This design was run with a modified .lib file in place of the original IHP SG13G2 PDK's. Gate delays, capacitances and power were changed (see the excerpt below), so these are not the results of the original IHP SG13G2. The PDK's .lef, .gds and wire RC files are unchanged.

===== src/rtl/hilo_div_unit_pkg.sv =====
// Shared types and constants for the HI/LO register and divider block.
package hilo_pkg;

  // Number of restoring steps for a 32-bit divide.
  localparam int DIV_ITERS = 32;

  // Divider control states.
  typedef enum logic [1:0] {
    IDLE = 2'b00,
    PREP = 2'b01,
    ITER = 2'b10,
    FIX  = 2'b11
  } div_state_t;

  // MoveOp encodings; 2'b11 is reserved and behaves as a no-op.
  typedef enum logic [1:0] {
    MOVE_NONE = 2'b00,
    MOVE_MTHI = 2'b01,
    MOVE_MTLO = 2'b10,
    MOVE_RSVD = 2'b11
  } move_op_t;

endpackage


===== src/rtl/hilo_div_unit_div_core.sv =====
// Unsigned restoring divide datapath: partial remainder, quotient shift
// register and iteration counter. One quotient bit is produced per step.
module div_core_restoring
  import hilo_pkg::*;
#(
  parameter int WIDTH = 32,
  parameter int ITERS = DIV_ITERS,
  parameter int CNT_W = $clog2(ITERS)
) (
  input  logic             Clk,
  input  logic             Rst,
  input  logic             load,
  input  logic             step,
  input  logic [WIDTH-1:0] dividend,
  input  logic [WIDTH-1:0] divisor,
  output logic [WIDTH-1:0] quotient,
  output logic [WIDTH-1:0] remainder,
  output logic             last
);

  logic [WIDTH-1:0] rem_q;
  logic [WIDTH-1:0] quo_q;
  logic [WIDTH-1:0] den_q;
  logic [CNT_W-1:0] cnt_q;

  logic [WIDTH:0]   rem_shift;
  logic             fits;
  logic [WIDTH-1:0] rem_next;
  logic [WIDTH-1:0] quo_next;

  // One restoring step: shift in the next dividend bit, subtract if it fits.
  // The difference always fits in WIDTH bits when the subtraction is taken.
  always_comb begin
    rem_shift = {rem_q, quo_q[WIDTH-1]};
    fits      = (rem_shift >= {1'b0, den_q});
    rem_next  = fits ? (rem_shift[WIDTH-1:0] - den_q) : rem_shift[WIDTH-1:0];
    quo_next  = {quo_q[WIDTH-2:0], fits};
  end

  // Datapath registers: load fresh operands, or advance one step.
  always_ff @(posedge Clk) begin
    if (!Rst) begin
      rem_q <= '0;
      quo_q <= '0;
      den_q <= '0;
      cnt_q <= '0;
    end else if (load) begin
      rem_q <= '0;
      quo_q <= dividend;
      den_q <= divisor;
      cnt_q <= '0;
    end else if (step) begin
      rem_q <= rem_next;
      quo_q <= quo_next;
      cnt_q <= cnt_q + 1'b1;
    end
  end

  assign quotient  = quo_q;
  assign remainder = rem_q;
  assign last      = (cnt_q == CNT_W'(ITERS - 1));

endmodule


===== src/rtl/hilo_div_unit.sv =====
// HI/LO architectural register pair with ALU writes, MTHI/MTLO moves and a
// multi-cycle signed/unsigned restoring divider that writes its result to HI/LO.
//
// state | meaning
// IDLE  | accepting HiLoEn / MoveOp / DivStart
// PREP  | operands latched; take magnitudes, record result signs, detect /0
// ITER  | one restoring step per cycle, 32 steps
// FIX   | apply signs, write LO=quotient HI=remainder, pulse DivDone
module hilo_div_unit
  import hilo_pkg::*;
#(
  parameter int                    DATA_WIDTH = 32,
  parameter logic [DATA_WIDTH-1:0] RESET_HI   = '0,
  parameter logic [DATA_WIDTH-1:0] RESET_LO   = '0
) (
  input  logic                    Clk,
  input  logic                    Rst,
  input  logic                    HiLoEn,
  input  logic [2*DATA_WIDTH-1:0] HiLoWrite,
  input  logic [1:0]              MoveOp,
  input  logic [DATA_WIDTH-1:0]   MoveData,
  input  logic                    DivStart,
  input  logic                    DivSigned,
  input  logic [DATA_WIDTH-1:0]   Dividend,
  input  logic [DATA_WIDTH-1:0]   Divisor,
  output logic [2*DATA_WIDTH-1:0] HiLoRead,
  output logic                    Busy,
  output logic                    DivDone,
  output logic                    DivByZero
);

  div_state_t state;

  logic [DATA_WIDTH-1:0] hi;
  logic [DATA_WIDTH-1:0] lo;
  logic [DATA_WIDTH-1:0] dvd_q;
  logic [DATA_WIDTH-1:0] dvs_q;
  logic                  signed_q;
  logic                  q_neg;
  logic                  r_neg;
  logic                  dz;
  logic                  busy_q;
  logic                  done_q;
  logic                  dz_pulse_q;

  logic [DATA_WIDTH-1:0] dvd_mag;
  logic [DATA_WIDTH-1:0] dvs_mag;
  logic                  core_load;
  logic                  core_step;
  logic [DATA_WIDTH-1:0] core_quo;
  logic [DATA_WIDTH-1:0] core_rem;
  logic                  core_last;

  // Magnitudes of the latched operands; 0x80000000 maps to itself, which is
  // the correct unsigned magnitude.
  always_comb begin
    dvd_mag   = (signed_q && dvd_q[DATA_WIDTH-1]) ? -dvd_q : dvd_q;
    dvs_mag   = (signed_q && dvs_q[DATA_WIDTH-1]) ? -dvs_q : dvs_q;
    core_load = (state == PREP) && (dvs_q != '0);
    core_step = (state == ITER);
  end

  div_core_restoring #(
    .WIDTH (DATA_WIDTH),
    .ITERS (DIV_ITERS)
  ) u_core (
    .Clk       (Clk),
    .Rst       (Rst),
    .load      (core_load),
    .step      (core_step),
    .dividend  (dvd_mag),
    .divisor   (dvs_mag),
    .quotient  (core_quo),
    .remainder (core_rem),
    .last      (core_last)
  );

  // Divider FSM plus HI/LO writes; a divide result outranks HiLoEn, which
  // outranks MoveOp. While busy, all external writes are dropped.
  always_ff @(posedge Clk) begin
    if (!Rst) begin
      state      <= IDLE;
      hi         <= RESET_HI;
      lo         <= RESET_LO;
      dvd_q      <= '0;
      dvs_q      <= '0;
      signed_q   <= 1'b0;
      q_neg      <= 1'b0;
      r_neg      <= 1'b0;
      dz         <= 1'b0;
      busy_q     <= 1'b0;
      done_q     <= 1'b0;
      dz_pulse_q <= 1'b0;
    end else begin
      done_q     <= 1'b0;
      dz_pulse_q <= 1'b0;
      case (state)
        IDLE: begin
          if (HiLoEn) begin
            {hi, lo} <= HiLoWrite;
          end else begin
            case (move_op_t'(MoveOp))
              MOVE_MTHI: hi <= MoveData;
              MOVE_MTLO: lo <= MoveData;
              default:   ;
            endcase
          end
          if (DivStart) begin
            dvd_q    <= Dividend;
            dvs_q    <= Divisor;
            signed_q <= DivSigned;
            busy_q   <= 1'b1;
            state    <= PREP;
          end
        end
        PREP: begin
          q_neg <= signed_q & (dvd_q[DATA_WIDTH-1] ^ dvs_q[DATA_WIDTH-1]);
          r_neg <= signed_q & dvd_q[DATA_WIDTH-1];
          dz    <= (dvs_q == '0);
          state <= (dvs_q == '0) ? FIX : ITER;
        end
        ITER: begin
          if (core_last) state <= FIX;
        end
        FIX: begin
          if (!dz) begin
            lo <= q_neg ? -core_quo : core_quo;
            hi <= r_neg ? -core_rem : core_rem;
          end
          done_q     <= 1'b1;
          dz_pulse_q <= dz;
          busy_q     <= 1'b0;
          state      <= IDLE;
        end
        default: state <= IDLE;
      endcase
    end
  end

  assign HiLoRead  = {hi, lo};
  assign Busy      = busy_q;
  assign DivDone   = done_q;
  assign DivByZero = dz_pulse_q;

endmodule


===== config.mk =====
export PLATFORM = ihp-sg13g2
export DESIGN_NAME = hilo_div_unit
export DESIGN_NICKNAME = d
export VERILOG_FILES = /design/src/rtl/hilo_div_unit_pkg.sv /design/src/rtl/hilo_div_unit_div_core.sv /design/src/rtl/hilo_div_unit.sv
export SDC_FILE = /design/constraint.sdc
export NUM_CORES = 1
export LEC_CHECK = 0
export ABC_AREA = 1
export ABC_CLOCK_PERIOD_IN_PS = 3450
export BUFFER_PORTS_ARGS = -buffer_cell sg13g2_buf_2
export CORE_AREA = 18 18 255 258
export CTS_CLUSTER_SIZE = 5
export DETAILED_ROUTE_END_ITERATION = 6
export DIE_AREA = 0 0 273 276
export LIB_FILES = /design/modified/sg13g2_stdcell_typ_1p20V_25C.lib
export PLACE_DENSITY = 0.85
export SYNTH_ARGS = -nofsm -noshare
export SYNTH_HDL_FRONTEND = slang
export SYNTH_HIERARCHICAL = 1
export SYNTH_SLANG_ARGS = --single-unit

===== constraint.sdc =====
create_clock -name Clk -period 3.45 [get_ports Clk]
set_input_delay 0.69 -clock Clk [delete_from_list [all_inputs] [get_ports Clk]]
set_output_delay 0.69 -clock Clk [all_outputs]
set_load 0.01 [all_outputs]

===== ihp-sg13g2_excerpts/config.mk =====
# Excerpt of ihp-sg13g2/config.mk
# The design's config.mk overrides what is set with ?=.
export DONT_USE_CELLS += \
sg13g2_lgcp_1 \
sg13g2_sighold \
sg13g2_slgcp_1 \
sg13g2_dfrbp_2
export CORE_MARGIN ?= 17.5
export PLACE_DENSITY ?= 0.65
export MIN_ROUTING_LAYER    ?= Metal2
export MAX_ROUTING_LAYER    ?= Metal5

===== ihp-sg13g2_excerpts/tech.lef =====
# Excerpt of ihp-sg13g2/lef/sg13g2_tech.lef
LAYER Metal1
  TYPE ROUTING ;
  DIRECTION HORIZONTAL ;
  PITCH 0.42 ;
  WIDTH 0.16 ;
END Metal1
LAYER Metal2
  TYPE ROUTING ;
  DIRECTION VERTICAL ;
  PITCH 0.48 ;
  WIDTH 0.20 ;
END Metal2
LAYER Metal3
  TYPE ROUTING ;
  DIRECTION HORIZONTAL ;
  PITCH 0.42 ;
  WIDTH 0.20 ;
END Metal3
LAYER Metal4
  TYPE ROUTING ;
  DIRECTION VERTICAL ;
  PITCH 0.48 ;
  WIDTH 0.20 ;
END Metal4
LAYER Metal5
  TYPE ROUTING ;
  DIRECTION HORIZONTAL ;
  PITCH 0.42 ;
  WIDTH 0.20 ;
END Metal5
# Excerpt of ihp-sg13g2/lef/sg13g2_stdcell.lef
SITE CoreSite
  CLASS CORE ;
  SIZE 0.48 BY 3.78 ;
END CoreSite

===== ihp-sg13g2_excerpts/setRC.tcl =====
# Excerpt of ihp-sg13g2/setRC.tcl
# Resistance in kohm and capacitance in pF, per um of wire. Final timing uses extracted values instead.
set_layer_rc -layer Metal2 -resistance 2.53519E-03 -capacitance 1.69121E-04
set_layer_rc -layer Metal3 -resistance 1.54329E-03 -capacitance 1.82832E-04
set_layer_rc -layer Metal4 -resistance 6.31424E-04 -capacitance 1.66454E-04
set_layer_rc -layer Metal5 -resistance 6.84051E-04 -capacitance 8.57431E-05
set_wire_rc -signal -resistance 2.07259E-03 -capacitance 1.73072E-04
set_wire_rc -clock -resistance 2.48603E-03 -capacitance 1.44812E-04

===== ihp-sg13g2_excerpts/modified/cells.lib =====
/* modified .lib: these are not the original PDK's values */
/* An excerpt, not the whole library; the values are the modified ones that the flow read. It holds,
   for a selection of cell families, the type with the most instances after synthesis of run 1. Some
   cells of the worst setup path after layout of run 1 are included. Delay tables are given for some
   arcs of that path, cut to the rows and columns near its slews and loads. Where several tables fit
   an arc's edges, the slowest sets its delay; tables that set no delay on this path are left out.
   The other tables are samples, cut to their first index points. Everything else is left out. */
/* /design/modified/sg13g2_stdcell_typ_1p20V_25C.lib (modified) */
library (sg13g2_stdcell_typ_1p20V_25C) {
  delay_model : table_lookup;
  capacitive_load_unit (1,pf);
  leakage_power_unit : "1pW";
  time_unit : "1ns";
  voltage_unit : "1V";
  nom_voltage : 1.2;
  power_lut_template (POWER_7x7ds1) {
    variable_1 : input_transition_time;
    variable_2 : total_output_net_capacitance;
  }
  lu_table_template (TIMING_DELAY_7x7ds1) {
    variable_1 : input_net_transition;
    variable_2 : total_output_net_capacitance;
  }
  power_lut_template (passive_POWER_7x1ds1) {
    variable_1 : input_transition_time;
  }
  cell (sg13g2_a21oi_1) {
    area : 9.072;
    cell_leakage_power : 175.15;
    pin (Y) {
      direction : "output";
      function : "!((A1*A2)+B1)";
      max_capacitance : 0.3;
      internal_power () {
        related_pin : "B1";
        rise_power (POWER_7x7ds1) {
          index_1 ("0.0186, 0.0966, 0.174");
          index_2 ("0.001, 0.0234");
          values ( \
            "0.00156539, 0.00187772", \
            "0.0015239, 0.00170401", \
            "0.0016314, 0.00165057" \
          );
        }
      }
    }
    pin (A1) {
      direction : "input";
      capacitance : 0.00400851;
    }
    pin (A2) {
      direction : "input";
      capacitance : 0.00405582;
    }
    pin (B1) {
      direction : "input";
      capacitance : 0.00382813;
    }
  }
  cell (sg13g2_a221oi_1) {
    area : 14.5152;
    pin (Y) {
      direction : "output";
      function : "!((A1*A2)+(B1*B2)+C1)";
      max_capacitance : 0.3;
      timing () {
        related_pin : "C1";
        timing_sense : negative_unate;
        timing_type : combinational;
        when : "(!A1 * !A2 * B1 * !B2)";
        cell_rise (TIMING_DELAY_7x7ds1) {
          index_1 ("0.0186, 0.0966");
          index_2 ("0.001, 0.0234");
          values ( \
            "0.0949032, 0.355501", \
            "0.139204, 0.405881" \
          );
        }
      }
    }
    pin (A1) {
      direction : "input";
      capacitance : 0.00394551;
    }
    pin (A2) {
      direction : "input";
      capacitance : 0.00399329;
    }
    pin (B1) {
      direction : "input";
      capacitance : 0.00388962;
    }
    pin (B2) {
      direction : "input";
      capacitance : 0.00401738;
    }
    pin (C1) {
      direction : "input";
      capacitance : 0.00379835;
    }
  }
  cell (sg13g2_and2_1) {
    area : 9.072;
    cell_leakage_power : 187.15;
    pin (X) {
      direction : "output";
      function : "(A*B)";
      max_capacitance : 0.3;
      timing () {
        related_pin : "A";
        timing_sense : positive_unate;
        timing_type : combinational;
        cell_rise (TIMING_DELAY_7x7ds1) {
          index_1 ("0.0186, 0.0966, 0.174");
          index_2 ("0.001, 0.0234, 0.039");
          values ( \
            "0.0815459, 0.166151, 0.219906", \
            "0.121139, 0.206941, 0.260603", \
            "0.147122, 0.23394, 0.287879" \
          );
        }
      }
    }
    pin (A) {
      direction : "input";
      capacitance : 0.00269511;
    }
    pin (B) {
      direction : "input";
      capacitance : 0.00268829;
    }
  }
  cell (sg13g2_buf_1) {
    area : 7.2576;
    cell_leakage_power : 180.92;
    pin (X) {
      direction : "output";
      function : "A";
      max_capacitance : 0.3;
    }
    pin (A) {
      direction : "input";
      capacitance : 0.00255763;
    }
  }
  cell (sg13g2_buf_16) {
    area : 45.36;
    pin (X) {
      direction : "output";
      function : "A";
      max_capacitance : 4.8;
      timing () {
        related_pin : "A";
        timing_sense : positive_unate;
        timing_type : combinational;
        cell_fall (TIMING_DELAY_7x7ds1) {
          index_1 ("0.0186, 0.0966");
          index_2 ("0.001, 0.3744");
          values ( \
            "0.108571, 0.222843", \
            "0.17227, 0.288767" \
          );
        }
      }
    }
    pin (A) {
      direction : "input";
      capacitance : 0.0192664;
    }
  }
  cell (sg13g2_dfrbpq_1) {
    area : 48.9888;
    cell_leakage_power : 975.086;
    pin (Q) {
      direction : "output";
      function : "IQ";
      max_capacitance : 0.3;
    }
    pin (CLK) {
      direction : "input";
      capacitance : 0.00312974;
      internal_power () {
        rise_power (passive_POWER_7x1ds1) {
          index_1 ("0.0186, 0.0966");
          values ( \
            "0.00817463, 0.00788877" \
          );
        }
      }
    }
    pin (D) {
      direction : "input";
      capacitance : 0.00160417;
    }
    pin (RESET_B) {
      direction : "input";
      capacitance : 0.00574793;
    }
    ff (IQ,IQN) {
      clear : "RESET_B'";
      clocked_on : "CLK";
      next_state : "D";
    }
  }
  cell (sg13g2_dfrbpq_2) {
    area : 50.8032;
    pin (Q) {
      direction : "output";
      function : "IQ";
      max_capacitance : 0.6;
      timing () {
        related_pin : "CLK";
        timing_sense : non_unate;
        timing_type : rising_edge;
        cell_fall (TIMING_DELAY_7x7ds1) {
          index_1 ("0.0186, 0.0966");
          index_2 ("0.001, 0.0468, 0.078");
          values ( \
            "0.200155, 0.275003, 0.317074", \
            "0.245248, 0.320009, 0.362125" \
          );
        }
      }
    }
    pin (CLK) {
      direction : "input";
      capacitance : 0.00314034;
    }
    pin (D) {
      direction : "input";
      capacitance : 0.00160831;
    }
    pin (RESET_B) {
      direction : "input";
      capacitance : 0.00579771;
    }
    ff (IQ,IQN) {
      clear : "RESET_B'";
      clocked_on : "CLK";
      next_state : "D";
    }
  }
  cell (sg13g2_inv_1) {
    area : 5.4432;
    cell_leakage_power : 98.285;
    pin (Y) {
      direction : "output";
      function : "!(A)";
      max_capacitance : 0.3;
    }
    pin (A) {
      direction : "input";
      capacitance : 0.00295347;
    }
  }
  cell (sg13g2_inv_2) {
    area : 7.2576;
    pin (Y) {
      direction : "output";
      function : "!(A)";
      max_capacitance : 0.6;
      timing () {
        related_pin : "A";
        timing_sense : negative_unate;
        timing_type : combinational;
        cell_fall (TIMING_DELAY_7x7ds1) {
          index_1 ("0.0966, 0.174");
          index_2 ("0.001, 0.0468");
          values ( \
            "0.0465366, 0.159459", \
            "0.0584286, 0.205618" \
          );
        }
      }
    }
    pin (A) {
      direction : "input";
      capacitance : 0.00584513;
    }
  }
  cell (sg13g2_nand2_1) {
    area : 7.2576;
    cell_leakage_power : 145.43;
    pin (Y) {
      direction : "output";
      function : "!(A*B)";
      max_capacitance : 0.3;
    }
    pin (A) {
      direction : "input";
      capacitance : 0.00412688;
    }
    pin (B) {
      direction : "input";
      capacitance : 0.00425871;
    }
  }
  cell (sg13g2_nand2_2) {
    area : 10.8864;
    pin (Y) {
      direction : "output";
      function : "!(A*B)";
      max_capacitance : 0.6;
      timing () {
        related_pin : "A";
        timing_sense : negative_unate;
        timing_type : combinational;
        cell_fall (TIMING_DELAY_7x7ds1) {
          index_1 ("0.0186, 0.0966, 0.174, 0.3294, 0.6408");
          index_2 ("0.001, 0.0468, 0.078");
          values ( \
            "0.0360867, 0.167033, 0.25348", \
            "0.0632635, 0.220851, 0.308348", \
            "0.0785972, 0.267596, 0.360461", \
            "0.0992362, 0.341142, 0.449703", \
            "0.129143, 0.45075, 0.588558" \
          );
        }
      }
    }
    pin (A) {
      direction : "input";
      capacitance : 0.00799602;
    }
    pin (B) {
      direction : "input";
      capacitance : 0.00816978;
    }
  }
  cell (sg13g2_nor2_1) {
    area : 7.2576;
    cell_leakage_power : 102.825;
    pin (Y) {
      direction : "output";
      function : "!(A+B)";
      max_capacitance : 0.3;
      internal_power () {
        related_pin : "B";
        rise_power (POWER_7x7ds1) {
          index_1 ("0.0186, 0.0966");
          index_2 ("0.001, 0.0234, 0.039");
          values ( \
            "0.00143851, 0.00170757, 0.00170918", \
            "0.00138479, 0.00154445, 0.00156732" \
          );
        }
      }
    }
    pin (A) {
      direction : "input";
      capacitance : 0.00285824;
    }
    pin (B) {
      direction : "input";
      capacitance : 0.00274392;
    }
  }
  cell (sg13g2_nor4_2) {
    area : 21.7728;
    pin (Y) {
      direction : "output";
      function : "!(A+B+C+D)";
      max_capacitance : 0.6;
      timing () {
        related_pin : "D";
        timing_sense : negative_unate;
        timing_type : combinational;
        cell_rise (TIMING_DELAY_7x7ds1) {
          index_1 ("0.0966, 0.174, 0.3294");
          index_2 ("0.001, 0.0468");
          values ( \
            "0.0951909, 0.402084", \
            "0.114851, 0.43212", \
            "0.14235, 0.495429" \
          );
        }
      }
    }
    pin (A) {
      direction : "input";
      capacitance : 0.00541335;
    }
    pin (B) {
      direction : "input";
      capacitance : 0.00537413;
    }
    pin (C) {
      direction : "input";
      capacitance : 0.00533174;
    }
    pin (D) {
      direction : "input";
      capacitance : 0.00520193;
    }
  }
  cell (sg13g2_o21ai_1) {
    area : 9.072;
    cell_leakage_power : 198.825;
    pin (Y) {
      direction : "output";
      function : "!((A1+A2)*B1)";
      max_capacitance : 0.3;
      timing () {
        related_pin : "A1";
        timing_sense : negative_unate;
        timing_type : combinational;
        cell_rise (TIMING_DELAY_7x7ds1) {
          index_1 ("0.0186, 0.0966");
          index_2 ("0.001, 0.0234");
          values ( \
            "0.0862255, 0.288479", \
            "0.122999, 0.330281" \
          );
        }
      }
    }
    pin (A1) {
      direction : "input";
      capacitance : 0.00320297;
    }
    pin (A2) {
      direction : "input";
      capacitance : 0.00317357;
    }
    pin (B1) {
      direction : "input";
      capacitance : 0.00304915;
    }
  }
  cell (sg13g2_or2_1) {
    area : 9.072;
    cell_leakage_power : 166.598;
    pin (X) {
      direction : "output";
      function : "(A+B)";
      max_capacitance : 0.3;
      timing () {
        related_pin : "A";
        timing_sense : positive_unate;
        timing_type : combinational;
        cell_rise (TIMING_DELAY_7x7ds1) {
          index_1 ("0.0186, 0.0966, 0.174");
          index_2 ("0.001, 0.0234, 0.039");
          values ( \
            "0.0682037, 0.148033, 0.200587", \
            "0.113172, 0.193634, 0.246252", \
            "0.142171, 0.223685, 0.276254" \
          );
        }
      }
    }
    pin (A) {
      direction : "input";
      capacitance : 0.00328344;
    }
    pin (B) {
      direction : "input";
      capacitance : 0.00305517;
    }
  }
  cell (sg13g2_tiehi) {
    area : 7.2576;
    cell_leakage_power : 74.3246;
    pin (L_HI) {
      direction : "output";
      function : "1";
    }
  }
  cell (sg13g2_xnor2_1) {
    area : 14.5152;
    cell_leakage_power : 286.307;
    pin (Y) {
      direction : "output";
      function : "!(A^B)";
      max_capacitance : 0.3;
      timing () {
        related_pin : "A";
        timing_sense : non_unate;
        timing_type : combinational;
        cell_rise (TIMING_DELAY_7x7ds1) {
          index_1 ("0.0186, 0.0966, 0.174");
          index_2 ("0.001, 0.0234");
          values ( \
            "0.0908415, 0.311313", \
            "0.136836, 0.365034", \
            "0.165409, 0.411433" \
          );
        }
      }
    }
    pin (A) {
      direction : "input";
      capacitance : 0.00747698;
    }
    pin (B) {
      direction : "input";
      capacitance : 0.00676745;
    }
  }
}

Results with the modified .lib:
== After elaboration in Yosys (flattened, before gate mapping) ==
Cells that the tools add are included.
W data, S select, Z words.

* Register bits after elaboration: 238
* Input bits: 167
* Output and inout port bits: 67

* Add/sub/neg operators: 6
* $lt $le $gt $ge: 1
* Equality and inequality tests: 11
* Muxes and demuxes: 22
* Bitwise logic cells: 4
* Reduce and logical (&&, ||, !) cells: 15

{| class="wikitable"
|+ Operator list
! operator !! number
|-
| $mux W32 || 13
|-
| $neg A32 Y32 || 4
|-
| $pmux W32 S2 || 2
|-
| $ge A33 B32 Y1 || 1
|-
| $logic_not A32 Y1 || 1
|-
| $reduce_bool A32 Y1 || 1
|-
| $sub A32 B32 Y32 || 1
|-
| $pmux W2 S4 || 1
|-
| $reduce_and A2 Y1 || 4
|-
| $eq A2 B2 Y1 const B || 3
|-
| $ne A3 B2 Y1 const B || 2
|-
| $reduce_and A3 Y1 || 2
|-
| $add A5 B1 Y5 const B || 1
|-
| $eq A5 B5 Y1 const B || 1
|-
| $eq A2 B1 Y1 const B || 2
|-
| $mux W2 || 2
|-
| $ne A2 B2 Y1 const B || 2
|-
| $reduce_bool A2 Y1 || 2
|-
| $logic_and A1 B1 Y1 || 3
|-
| $mux W1 || 3
|-
| $and A1 B1 Y1 || 2
|-
| $logic_not A2 Y1 || 1
|-
| $ne A2 B1 Y1 const B || 1
|-
| $pmux W1 S2 || 1
|-
| 3 further kinds || 3
|}

== Depth between registers and ports, before layout ==
Gate-level depths: netlist of run 1.

* Depth after elaboration: 4
* Mapped depth: 42
* Depth with buffers taken out: 40

== By module ==
The synthesis of run 1 kept the hierarchy.

{| class="wikitable"
|+ By module, submodules not included
! module !! instances !! cells an instance !! area each (um^2) !! sequential area each (um^2)
|-
| hilo_div_unit || 1 || 1,322 || 17,182.3 || 6,711.5
|-
| div_core_restoring || 1 || 936 || 12,671.7 || 4,947.9
|}

== Worst setup path before layout of run 1 ==
No wires, ideal clock.

* Path kind: register to register
* From: reg dvs_q[0]
* To: reg u_core.quo_q[21] (netlist: u_core/quotient[21])
* Setup time: 0.196 ns
* Arrival: 3.421 ns
* Path slack: -0.167 ns
* Stages on the path, launching flop included: 22
* Buffers on the path: 3
* Cell sequence: dfrbpq_1 nor4_2 nand2_2 nor2_2 nand2_2 nor2_2 nand2_2 nor2_2 nand2_2 nor2_2 nand2_2 nor4_2 nand3_1 nor4_2 nand2_2 nor4_2 nor2_2 buf_1 nor2_1 buf_1 buf_1 a221oi_1

* Longest elaborated chain between the ends: 3

{| class="wikitable"
|+ Ends and longest elaborated chain
! item !! line !! text
|-
| start: declaration || hilo_div_unit.sv:37 || <nowiki>logic [DATA_WIDTH-1:0] dvs_q;</nowiki>
|-
| start signal: assignment || hilo_div_unit.sv:110 || <nowiki>dvs_q <= Divisor;</nowiki>
|-
| $reduce_bool A32 Y1 * || hilo_div_unit.sv:59 || <nowiki>core_load = (state == PREP) && (dvs_q != '0);</nowiki>
|-
| $logic_and A1 B1 Y1 * || hilo_div_unit.sv:59 ||
|-
| net core_load || hilo_div_unit.sv:48 || <nowiki>logic core_load;</nowiki>
|-
| $mux W32 / $reduce_bool A2 Y1 (equally long branches) || n/a ||
|-
| end signal: assignment || hilo_div_unit_div_core.sv:49 || <nowiki>quo_q <= dividend;</nowiki>
|-
| end signal: assignment || hilo_div_unit_div_core.sv:54 || <nowiki>quo_q <= quo_next;</nowiki>
|-
| end: declaration || hilo_div_unit_div_core.sv:22 || <nowiki>logic [WIDTH-1:0] quo_q;</nowiki>
|}

The timed path passes the listed nets; every way through them passes the cells marked *.
A chain may end at the register's enable or synchronous reset.

== Final worst setup path of run 1 ==
* From: reg dvs_q[2]
* To: reg u_core.quo_q[3] (netlist: u_core/quotient[3])

Same word-level chain as after synthesis.

== The excerpt's cells in the synthesized netlist of run 1 ==
{| class="wikitable"
|+ Cells by type
! cell !! number !! area of all instances (um^2)
|-
| nor2_1 || 405 || 2,939.3
|-
| inv_1 || 303 || 1,649.3
|-
| a21oi_1 || 271 || 2,458.5
|-
| dfrbpq_1 || 238 || 11,659.3
|-
| o21ai_1 || 165 || 1,496.9
|-
| buf_1 || 105 || 762.0
|-
| xnor2_1 || 89 || 1,291.9
|-
| nand2_1 || 73 || 529.8
|-
| a221oi_1 || 30 || 435.5
|-
| nand2_2 || 21 || 228.6
|-
| nor4_2 || 12 || 261.3
|-
| buf_16 || 7 || 317.5
|-
| and2_1 || 7 || 63.5
|-
| inv_2 || 4 || 29.0
|-
| tiehi || 2 || 14.5
|-
| or2_1 || 1 || 9.1
|-
| types not in the excerpt (17) || 525 || 5,708.0
|-
| all cells || 2,258 || 29,854.1
|}

== Worst setup path after layout of run 1, arc by arc ==
With extracted wires. A load is pins plus wire; the timer also models wire resistance, so a delay can differ from the table's value at that load.

* Path kind: register to register
* Clock arrival at the launching flip-flop: 0.6378 ns

{| class="wikitable"
|+ Arc by arc
! cell !! pins !! edge in and out !! input wire delay (ns) !! input transition (ns) !! fanout !! load (pF) !! arc delay (ns) !! output arrival (ns)
|-
| dfrbpq_2 || CLK -> Q || rise -> fall || 0.0000 || 0.0475 || 3 || 0.0180 || 0.2445 || 0.8823
|-
| nor4_2 || A -> Y || fall -> rise || 0.0003 || 0.0484 || 2 || 0.0168 || 0.2370 || 1.1196
|-
| nand2_2 || A -> Y || rise -> fall || 0.0002 || 0.2153 || 2 || 0.0180 || 0.1593 || 1.2791
|-
| nor2_2 || A -> Y || fall -> rise || 0.0003 || 0.1221 || 2 || 0.0217 || 0.1521 || 1.4315
|-
| nand2_2 || A -> Y || rise -> fall || 0.0008 || 0.1235 || 2 || 0.0157 || 0.1226 || 1.5549
|-
| nor2_2 || A -> Y || fall -> rise || 0.0003 || 0.0943 || 2 || 0.0208 || 0.1398 || 1.6950
|-
| nand2_2 || A -> Y || rise -> fall || 0.0006 || 0.1174 || 2 || 0.0157 || 0.1205 || 1.8161
|-
| nor2_2 || A -> Y || fall -> rise || 0.0004 || 0.0929 || 2 || 0.0189 || 0.1324 || 1.9488
|-
| nand2_2 || A -> Y || rise -> fall || 0.0005 || 0.1101 || 2 || 0.0142 || 0.1127 || 2.0621
|-
| nor2_2 || B -> Y || fall -> rise || 0.0002 || 0.0870 || 2 || 0.0148 || 0.1080 || 2.1703
|-
| nand2_2 || A -> Y || rise -> fall || 0.0002 || 0.0937 || 2 || 0.0148 || 0.1094 || 2.2799
|-
| nor4_2 || D -> Y || fall -> rise || 0.0002 || 0.1170 || 2 || 0.0084 || 0.1508 || 2.4309
|-
| nand3_1 || A -> Y || rise -> fall || 0.0000 || 0.1523 || 2 || 0.0204 || 0.2872 || 2.7181
|-
| nor4_2 || D -> Y || fall -> rise || 0.0006 || 0.2630 || 2 || 0.0174 || 0.2513 || 2.9699
|-
| nand2_2 || A -> Y || rise -> fall || 0.0002 || 0.2437 || 2 || 0.0138 || 0.1470 || 3.1171
|-
| nor4_2 || D -> Y || fall -> rise || 0.0002 || 0.1104 || 2 || 0.0182 || 0.2147 || 3.3320
|-
| nor2_2 || B -> Y || rise -> fall || 0.0003 || 0.2312 || 5 || 0.0431 || 0.1819 || 3.5142
|-
| buf_8 || A -> X || fall -> fall || 0.0006 || 0.1265 || 7 || 0.0944 || 0.2460 || 3.7608
|-
| buf_16 || A -> X || fall -> fall || 0.0010 || 0.0904 || 8 || 0.0753 || 0.1900 || 3.9517
|-
| a21oi_2 || A1 -> Y || fall -> rise || 0.0005 || 0.0536 || 1 || 0.0088 || 0.1208 || 4.0730
|-
| inv_2 || A -> Y || rise -> fall || 0.0001 || 0.1733 || 1 || 0.0045 || 0.0695 || 4.1426
|-
| a221oi_1 || C1 -> Y || fall -> rise || 0.0000 || 0.0497 || 1 || 0.0094 || 0.2109 || 4.3535
|}

* Arrival: 4.3537 ns
* Required time: 3.8525 ns
* Path slack: -0.5012 ns

Results with the modified .lib:
==> results of run 1 <==
-- worst min path at each step --
stage                      end  slack, ns  depth (start not counted)
2_1_floorplan  u_core/den_q[5]       0.34                          2
3_3_place_gp   u_core/cnt_q[4]       0.35                          2
3_5_place_dp   u_core/cnt_q[2]       0.36                          2
4_1_cts               dvs_q[9]       0.34                          3
5_1_grt               dvs_q[9]       0.31                          3
6_report             dvs_q[18]       0.38                          3
-- power by group --
part,switching (W),internal [W]
logic,0.00181,0.000972
registers,0.000220,0.00313
clock network,0.00106,0.00194
total,0.00309,0.00604
-- sequential cells by signal (all words and copies together) (netlist names) --
| register | cells |
|---|---|
| dvd_q | 32 |
| dvs_q | 32 |
| hi | 32 |
| lo | 32 |
| u_core/den_q | 32 |
| u_core/quotient | 32 |
| u_core/remainder | 32 |
| u_core/cnt_q | 5 |
| state | 2 |
| Busy | 1 |
| DivByZero | 1 |
| DivDone | 1 |
| dz | 1 |
| q_neg | 1 |
| r_neg | 1 |
| signed_q | 1 |
-- area by class of cell --
type                    count  area [um^2]  area share, %
clock buffers              57         2390           6.20
multi-input cells        1588        15700           40.8
repair buffers            541         5230           13.6
inverters                 309         1790           4.64
clock inverters             1         7.26         0.0188
flip-flops and latches    238        11700           30.3
tie cells                 238         1730           4.48
-- cell usage after synthesis, types with 4 or more instances --
| library cell | n | share of area, % |
|---|---|---|
| nor2_2 | 132 | 4.8 |
| buf_2 | 7 | 0.21 |
| nor3_1 | 116 | 3.5 |
| o21ai_1 | 165 | 5.0 |
| nor4_1 | 10 | 0.36 |
| nand2b_1 | 13 | 0.40 |
| nor3_2 | 38 | 2.1 |
| nand2_2 | 21 | 0.77 |
| inv_2 | 4 | 0.097 |
| inv_1 | 303 | 5.5 |
| buf_1 | 105 | 2.6 |
| xor2_1 | 14 | 0.68 |
| a21o_1 | 34 | 1.4 |
| dfrbpq_1 | 238 | 39 |
| nor2b_2 | 45 | 1.9 |
| nand3_1 | 8 | 0.24 |
| a21oi_1 | 271 | 8.2 |
| nor4_2 | 12 | 0.88 |
| xnor2_1 | 89 | 4.3 |
| nor2_1 | 405 | 9.8 |
| buf_16 | 7 | 1.1 |
| nor2b_1 | 100 | 3.0 |
| nand2_1 | 73 | 1.8 |
| a221oi_1 | 30 | 1.5 |
| and2_1 | 7 | 0.21 |
-- timing repair --
action / 4_1_cts / 5_1_grt
endpoints found under the setup margin: 67 / 110
setup buffers: 59 / 65
pin swaps: 12 / 72
gates resized for setup: 38 / 152
-- layer usage --
layer	vias up	share of wire (%)	GRT usage, %
Metal5	-	0.012	0
Metal4	2	7.2	0.615
Metal2	7924	49	28.1
Metal1	8626	-	-
Metal3	827	44	19.0
-- cells by family after synthesis --
logic type	share of synthesized area (%)
flip-flops	39.1
other	0.0486
AND/OR/NAND/NOR	30.0
buffers and inverters	9.70
AO/OA/AOI/OAI	16.2
XOR/XNOR	5.01
-- stage by stage --
step                      setup TNS, ns  instances
final                            -32.34       2972
after global routing             -51.61       2972
after CTS                        -0.942       2951
after detailed placement          -7.90       2834
after global placement           -0.243       2833
after floorplan                  -0.985       2494
-- worst min-delay path, cell delays in order --
cell and delay [ns]:
buf_2 0.09, o21ai_1 0.09, a21oi_1 0.07
==> impl_results.md, run 1 <==
* Status: finished, violations left
* Failing checks: negative setup slack
* Metal2 wire length at 37100 um
* CTS sink cnt at 238
* IO Count at 234
* Largest delay contributor family on the critical path: simple AND/OR/NAND/NOR gates
* Number of max-fanout violations in the final report at 0
* LEAKAGE at 1980 nW
* Tap Cells at 0
* Fin Hold WS at 0.377 ns
* Area Overhead vs Synth at 29.1%
* Avg Vias per Cell at 5.85
* Die area at 0.0753 mm^2
* Total track usage at 11.7%
* Port Buffers at 233
* Post-Syn Area at 0.0299 mm^2
* Maximum vdd drop at 0.00631 V
* Power density over the cells at 237 mW/mm^2
* Height of the die at 276 um
* Placer Congestion at 0.499
* Metal3 WL post-DR at 33100 um
* Fmax at 253 MHz
* Worst setup SP type: flop
* Crit path to: u_core/quotient[3]
* HPWL after detailed placement at 55000 um
* Crit. Startpoint: dvs_q[2]
* Critical Path Stages at 21
* HP Start: Divisor[18]
* Final-layout fill cell count at 2545
* Slowest CP cell: nand3_1
* Pin count of the biggest net entering global routing at 9
* Fin util at 68.4%
* Final Hold Fails at 0
* Pin slew with the least headroom to its limit at 0.638 ns
* Setup crit end kind: flop
* Fin crit period at 3.95 ns
* Drt total wl at 75600 um
* Reg2Reg Depth at 21
* Crit-path max cell delay at 0.29 ns
* Initial Util at 53.0%
* Critical path, cell by cell: nor4_2 > nand2_2 > nor2_2 > nand2_2 > nor2_2 > nand2_2 > nor2_2 > nand2_2 > nor2_2 > nand2_2 > nor4_2 > nand3_1 > nor4_2 > nand2_2 > nor4_2 > nor2_2 > buf_8 > buf_16 > a21oi_2 > inv_2 > a221oi_1
* Core area at 0.0564 mm^2
* Post-synth top flop: dfrbpq_1
* Most common cell after layout, fill and taps aside: nor2_1
* YS warnings at 4
* Routed Antenna Nets at 0
* Most frequent cells in the layout: nor2_1 (377), inv_1 (283), buf_2 (253), buf_1 (251), a21oi_1 (248)
* DR WL Metal4 at 5440 um
* Total clock buffers created by CTS at 57
* Critical Path AT at 4.35 ns
* Sequential share of the synthesized area at 39.1%
* R2R Path Start: dvs_q[2]
* Fin worst setup slack at -0.501 ns
* Bufs on Longest Clock Path at 3
* Total Power at 0.00913 W
* Yosys reg bits at 238
* Initial antenna violation count at 0
* Rows at 63
* Synth Instances at 2258
* Detailed router's first-iteration violation count at 1191
* Global-route wire length before repair at 107000 um
* # diodes at 0
* Detailed Routing Iterations Pass 1 at 5
* Ratio of cells with drive above 1 in the final layout at 23.9%
* Average cell area after synthesis at 13.2 um^2
* Die boundary width at 273 um
* Wire length per cell at 25.4 um
* Nets at 3140
* Vias in the first global route at 16400
* Root Driver: buf_8
* # DRC at 0
* CTS tree: built
* Routed vias at 17400
* Normalized max-slew margin at 74.6%
* Final instance area at 0.0386 mm^2
* Period utilization at 115%
* CTS H-tree lvls at 3
* Crit-path max FO at 8
* Skew-Pair Late Insertion Delay at 0.64 ns
* Placed cell area at 0.0343 mm^2
* Library cells used by synthesis at 33
* Fin. max-slew vios at 0
* Clock Skew at 0.0144 ns
* Req. time, crit path at 3.85 ns
* Critical path class: reg2reg
* FF-to-FF End: u_core/quotient[3]
* Hold buffer count at cts at 0
* # setup viols final at 102
* Max-cap violations at 0
* Crit path buf inv count at 3
* R2R Setup Slk at -0.50 ns
* Hold Crit Class: in2reg
* Reg clk slew, reported paths at 0.05 ns
* RSZ-0062 raised after global routing: true
* GR Overflow Total at 0
* CP most frequent cell: nand2_2
* Setup slack after placement at -0.212 ns
Note: power is estimated with default switching activity, not from simulation.
==> run 2: changes to the inputs <==
--- a/config.mk
+++ b/config.mk
@@ -7,7 +7,7 @@
 export LEC_CHECK = 0
 export ABC_AREA = 1
 export ABC_CLOCK_PERIOD_IN_PS = 3450
-export BUFFER_PORTS_ARGS = -buffer_cell sg13g2_buf_2
+export BUFFER_PORTS_ARGS = -buffer_cell sg13g2_buf_4
 export CORE_AREA = 18 18 255 258
 export CTS_CLUSTER_SIZE = 5
 export DETAILED_ROUTE_END_ITERATION = 6
Results with the modified .lib:
==> impl_results.md, run 2 (synthesis gave the netlist of run 1 again) <==
* Status: finished, violations left
* Failing checks: negative setup slack
* Vias in the first global route at 16800 (+2.4%)
* Port Buffers at 233 (unchanged)
* Final Hold Fails at 0 (unchanged)
* Skew-Pair Late Insertion Delay at 0.65 ns (about the same)
* Pin count of the biggest net entering global routing at 9 (unchanged)
* Crit-path max cell delay at 0.36 ns (+0.07 ns)
* Core area at 0.0564 mm^2 (unchanged)
* Avg Vias per Cell at 5.79 (-0.92%)
* Most frequent cells in the layout: nor2_1 (393), inv_1 (293), buf_1 (275), a21oi_1 (264), tiehi (238)
* Total clock buffers created by CTS at 57 (unchanged)
* Area Overhead vs Synth at 33.2%
* RSZ-0062 raised after global routing: true
* Hold buffer count at cts at 0 (unchanged)
* Routed vias at 17300 (-0.18%)
* Total track usage at 12.4% (+0.64 points)
* Fin. max-slew vios at 0 (unchanged)
* HPWL after detailed placement at 55700 um (+1.3%)
* Drt total wl at 75400 um (-0.35%)
* Critical path class: reg2reg
* Normalized max-slew margin at 74.7% (+0.17 points)
* IO Count at 234 (unchanged)
* Die area at 0.0753 mm^2 (unchanged)
* Period utilization at 108% (-6.6 points)
* Req. time, crit path at 3.88 ns (+0.03 ns)
* Initial antenna violation count at 0 (unchanged)
* Die boundary width at 273 um (unchanged)
* Clock Skew at 0.0215 ns (+0.00708 ns)
* GR Overflow Total at 0 (unchanged)
* # DRC at 0 (unchanged)
* Nets at 3162 (+0.70%)
* Bufs on Longest Clock Path at 3 (unchanged)
* HP Start: Divisor[4]
* Total Power at 0.00930 W (+1.9%)
* Tap Cells at 0 (unchanged)
* Height of the die at 276 um (unchanged)
* R2R Path Start: dvs_q[2]
* Setup crit end kind: flop
* Final-layout fill cell count at 2496 (-1.9%)
* Critical Path AT at 4.15 ns (-0.20 ns)
* Rows at 63 (unchanged)
* Placer Congestion at 0.513 (+2.7%)
* Crit-path max FO at 8 (unchanged)
* CTS H-tree lvls at 3 (unchanged)
* CTS sink cnt at 238 (unchanged)
* Routed Antenna Nets at 0 (unchanged)
* Critical path, cell by cell: nor4_2 > nand2_2 > nor2_2 > nand2_2 > nor2_2 > nand2_2 > nor2_2 > nand2_2 > nor2_2 > nand2_2 > nor4_2 > nand3_1 > nor4_2 > nand2_2 > nor4_2 > nor2_2 > buf_1 > a21oi_1 > inv_1 > a221oi_1
* Max-cap violations at 0 (unchanged)
* Number of max-fanout violations in the final report at 0 (unchanged)
* Root Driver: buf_8
* Global-route wire length before repair at 112000 um (+5.2%)
* Ratio of cells with drive above 1 in the final layout at 22.0% (-1.9 points)
* Detailed Routing Iterations Pass 1 at 5 (unchanged)
* CTS tree: built
* Reg clk slew, reported paths at 0.05 ns (about the same)
* Power density over the cells at 234 mW/mm^2 (-1.2%)
* # setup viols final at 89 (-13%)
* Pin slew with the least headroom to its limit at 0.634 ns (-0.00417 ns)
* LEAKAGE at 1940 nW (-2.0%)
* Initial Util at 53.0% (unchanged)
* Most common cell after layout, fill and taps aside: nor2_1
* Slowest CP cell: buf_1
* Fin crit period at 3.72 ns (-0.229 ns)
* CP most frequent cell: nand2_2
* # diodes at 0 (unchanged)
* Maximum vdd drop at 0.00439 V (-31%)
* Detailed router's first-iteration violation count at 1224 (+2.8%)
* Worst setup SP type: flop
* Fin util at 70.5% (+2.1 points)
* Hold Crit Class: in2reg
* Fmax at 269 MHz (+6.1%)
* Fin worst setup slack at -0.272 ns (+0.229 ns)
* Wire length per cell at 25.2 um (-1.1%)
* Crit. Startpoint: dvs_q[2]
## run 2: final timing paths
path / slack, ns / depth (start not counted) / to
min: 0.37 / 3 / dvs_q[4]
max reg2reg: -0.27 / 20 / u_core/quotient[3]
min reg2reg: 0.38 / 2 / u_core/den_q[25]
max: -0.27 / 20 / u_core/quotient[3]
## run 2: layout make-up
type | instances | area, um^2 | share of cell area [%]
Clock inverter | 1 | 7.26 | 0.0183
Inverter | 309 | 1750 | 4.41
Tie cell | 238 | 1730 | 4.35
Multi-Input combinational cell | 1588 | 15500 | 39.0
Sequential cell | 238 | 11700 | 29.4
Timing Repair Buffer | 563 | 6700 | 16.9
Clock buffer | 57 | 2390 | 6.01
## run 2: metrics by stage
step                      cell area [um^2]  worst slack, ns  TNS, ns  hold WS (ns)  std cells
final                                39800           -0.272    -8.03         0.372       2994
after detailed placement             35400           -0.158    -5.56         0.367       2813
after floorplan                      31600          -0.0412   -0.985         0.335       2494
after global placement               35400          -0.0155   -0.186         0.350       2813
after CTS                            38900          -0.0523   -0.346         0.329       2978
after global routing                 39800           -0.468   -29.48         0.328       2994
## run 2: repair_timing
item                                    in CTS  in global routing
setup buffers                              109                 46
endpoints found under the setup margin      85                114
pin swaps                                   15                 43
gates resized for setup                     43                104
## run 2: routing by layer
layer   up-vias  GRT usage, %  wire (um)
Metal5        -             0         89
Metal4       12         0.895       5410
Metal3      836          19.4      32800
Metal2     7806          30.2      37100
Metal1     8693             -          -
## run 2: report_power, final
group / total [W] / internal, W / switching, W
clock network: 0.00299 / 0.00194 / 0.00105
logic: 0.00296 / 0.00115 / 0.00180
registers: 0.00336 / 0.00313 / 0.000225
total: 0.00930 / 0.00622 / 0.00308
## run 2: critical path, delay by kind of cell (launching register included)
kind,cells,cell delay [ns]
flops,1,0.25
buf+inv,2,0.49
simple gates,16,2.36
compound gates,2,0.43
==> run 3: changes to the inputs <==
--- a/config.mk
+++ b/config.mk
@@ -8,12 +8,12 @@
 export ABC_AREA = 1
 export ABC_CLOCK_PERIOD_IN_PS = 3450
 export BUFFER_PORTS_ARGS = -buffer_cell sg13g2_buf_4
-export CORE_AREA = 18 18 255 258
+export CORE_AREA = 18 18 293 296
 export CTS_CLUSTER_SIZE = 5
 export DETAILED_ROUTE_END_ITERATION = 6
-export DIE_AREA = 0 0 273 276
+export DIE_AREA = 0 0 311 314
 export LIB_FILES = /design/modified/sg13g2_stdcell_typ_1p20V_25C.lib
-export PLACE_DENSITY = 0.85
+export PLACE_DENSITY = 0.68
 export SYNTH_ARGS = -nofsm -noshare
 export SYNTH_HDL_FRONTEND = slang
 export SYNTH_HIERARCHICAL = 1
Results with the modified .lib:
==> impl_results.md, run 3 (synthesis gave the netlist of run 1 again) <==
* Placed cell area at 0.0356 mm^2 (+0.46%)
* Detailed Routing Iterations Pass 1 at 5 (unchanged)
* Normalized max-slew margin at 77.1% (+2.4 points)
* Reg2Reg Depth at 42 (+110%)
* Fin. max-slew vios at 0 (unchanged)
* Total track usage at 9.28% (-3.1 points)
* Maximum vdd drop at 0.00785 V (+79%)
* Metal4 Use GR at 0.0439% (-0.85 points)
* FF-to-FF End: u_core/remainder[18]
* Final instance area at 0.0394 mm^2 (-0.94%)
* Routed Antenna Nets at 0 (unchanged)
* Failing checks: negative setup slack
* Period utilization at 101% (-7.1 points)
* Die area at 0.0977 mm^2 (+30%)
* RSZ-0062 raised after global routing: true
* Slowest CP cell: dfrbpq_2
* Max-cap violations at 0 (unchanged)
* Fin Hold WS at 0.370 ns (-0.00160 ns)
* Drt total wl at 70600 um (-6.4%)
* Routed vias at 16100 (-7.4%)
* Height of the die at 314 um (+14%)
* Total clock buffers created by CTS at 57 (unchanged)
* Tap Cells at 0 (unchanged)
* Reg clk slew, reported paths at 0.05 ns (about the same)
* Initial antenna violation count at 0 (unchanged)
* IO Count at 234 (unchanged)
* Most frequent cells in the layout: nor2_1 (392), inv_1 (293), a21oi_1 (255), buf_4 (241), tiehi (238)
* Final Hold Fails at 0 (unchanged)
* Crit path buf inv count at 4 (+2)
* Area Overhead vs Synth at 31.9%
* Rows at 73 (+16%)
* HPWL after detailed placement at 58300 um (+4.6%)
* Vias in the first global route at 16300 (-2.9%)
* LEAKAGE at 3410 nW (+76%)
* Pin slew with the least headroom to its limit at 0.574 ns (-0.0602 ns)
* # setup viols final at 28 (-69%)
* CTS tree: built
* R2R Setup Slk at -0.03 ns (+0.25 ns)
* Fin worst setup slack at -0.0262 ns (+0.246 ns)
* # diodes at 0 (unchanged)
* Detailed router's first-iteration violation count at 895 (-27%)
* GR Overflow Total at 0 (unchanged)
* CTS H-tree lvls at 3 (unchanged)
* Crit path to: u_core/remainder[18]
* Fmax at 288 MHz (+7.1%)
* Setup slack after placement at -0.199 ns (-0.0405 ns)
* GRT Max-Usage Layer: Metal2
* Number of max-fanout violations in the final report at 0 (unchanged)
* Power density over the cells at 234 mW/mm^2 (-0.13%)
* Die boundary width at 311 um (+14%)
* Skew-Pair Late Insertion Delay at 0.65 ns (about the same)
* Finished Layout Cells at 2934 (-2.0%)
* Crit. Startpoint: u_core/remainder[0]
* Ratio of cells with drive above 1 in the final layout at 22.8% (+0.86 points)
* Status: finished, violations left
* Initial Util at 39.4% (-14 points)
* Bufs on Longest Clock Path at 3 (unchanged)
* Req. time, crit path at 3.96 ns (+0.08 ns)
* Avg Vias per Cell at 5.47 (-5.6%)
* # DRC at 0 (unchanged)
* Wire length per cell at 24.1 um (-4.5%)
* Most common cell after layout, fill and taps aside: nor2_1
* Crit-path max cell delay at 0.26 ns (-0.10 ns)
* Hold Crit Class: in2reg
* Setup TNS at -0.309 ns (+7.72 ns)
* Setup crit end kind: flop
* Grt Metal2 use at 21.4% (-8.8 points)
* Final-layout fill cell count at 4422 (+77%)
* Crit-path max FO at 7 (-1)
* Placed cells at 2825 (+0.43%)
* Metal3 Usage GRT at 16.2% (-3.2 points)
* Largest delay contributor family on the critical path: simple AND/OR/NAND/NOR gates
* Critical path class: reg2reg
* Critical Path AT at 3.98 ns (-0.17 ns)
* Fin crit period at 3.48 ns (-0.246 ns)
* Clock Skew at 0.0146 ns (-0.00688 ns)
* Placer Congestion at 0.590 (+15%)
* Nets at 3102 (-1.9%)
* Worst setup SP type: flop
* Pin count of the biggest net entering global routing at 9 (unchanged)
* CP most frequent cell: nor2b_2
* Port Buffers at 233 (unchanged)
* CTS sink cnt at 238 (unchanged)
* Global-route wire length before repair at 108000 um (-3.8%)
* Critical Path Stages at 42 (+110%)
* Core area at 0.0758 mm^2 (+34%)
* R2R Path Start: u_core/remainder[0]
* Root Driver: buf_8
## run 3: cell types whose count changed in the layout (fill, tap and decap cells not counted), sizes merged
cell | before | now
buf | 620 | 560
## run 3: tightest hold or removal path, cell delays in order
cell     delay, ns
buf_4         0.10
o21ai_1       0.13
a21oi_1       0.06
## run 3: layout make-up
cell class                 instances  area [um^2]  area share [%]
clock buffer                      57         2390            6.07
clock inverter                     1         7.26          0.0184
inverter                         309         1750            4.45
multi-input combinational       1588        15600            39.5
sequential                       238        11700            29.6
tie                              238         1730            4.39
timing repair buffer             503         6280            15.9
## run 3: what timing repair did
item / 4_1_cts / 5_1_grt
pin swaps: 10 / 45
endpoints found under the setup margin: 96 / 108
setup buffers: 26 / 29
resized for setup: 42 / 96
hold buffers: 0 / 0
## run 3: where the power goes
group	switching (W)	total, W	internal (W)
Clock	0.00105	0.00298	0.00194
Combinational	0.00174	0.00288	0.00114
Sequential	0.000210	0.00334	0.00313
Total	0.00299	0.00920	0.00621
## run 3: metal layers
| layer | vias up | wire length (um) |
|---|---|---|
| Metal5 | - | 0 |
| Metal4 | 0 | 1930 |
| Metal3 | 332 | 34100 |
| Metal2 | 7151 | 34500 |
| Metal1 | 8572 | - |
## run 3: worst min-delay path by stage
stage | slack, ns | cells after the start | to | start
6_report | 0.37 | 3 | dvd_q[0] | Dividend[0]
5_1_grt | 0.30 | 3 | dvd_q[18] | Dividend[18]
4_1_cts | 0.31 | 3 | dvs_q[12] | Divisor[12]
3_5_place_dp | 0.36 | 2 | u_core/den_q[10] | u_core/den_q[10]
3_3_place_gp | 0.35 | 2 | u_core/cnt_q[4] | u_core/cnt_q[4]
2_1_floorplan | 0.34 | 2 | u_core/den_q[5] | u_core/den_q[5]
## run 3: through the flow
stage | power, W | utilization (%)
final | 0.00920 | 52.0
after global routing | 0.00969 | 52.0
after floorplan | 0.00511 | -
after CTS | 0.00895 | 50.8
after global placement | 0.00581 | 47.0
after detailed placement | 0.00588 | 47.0
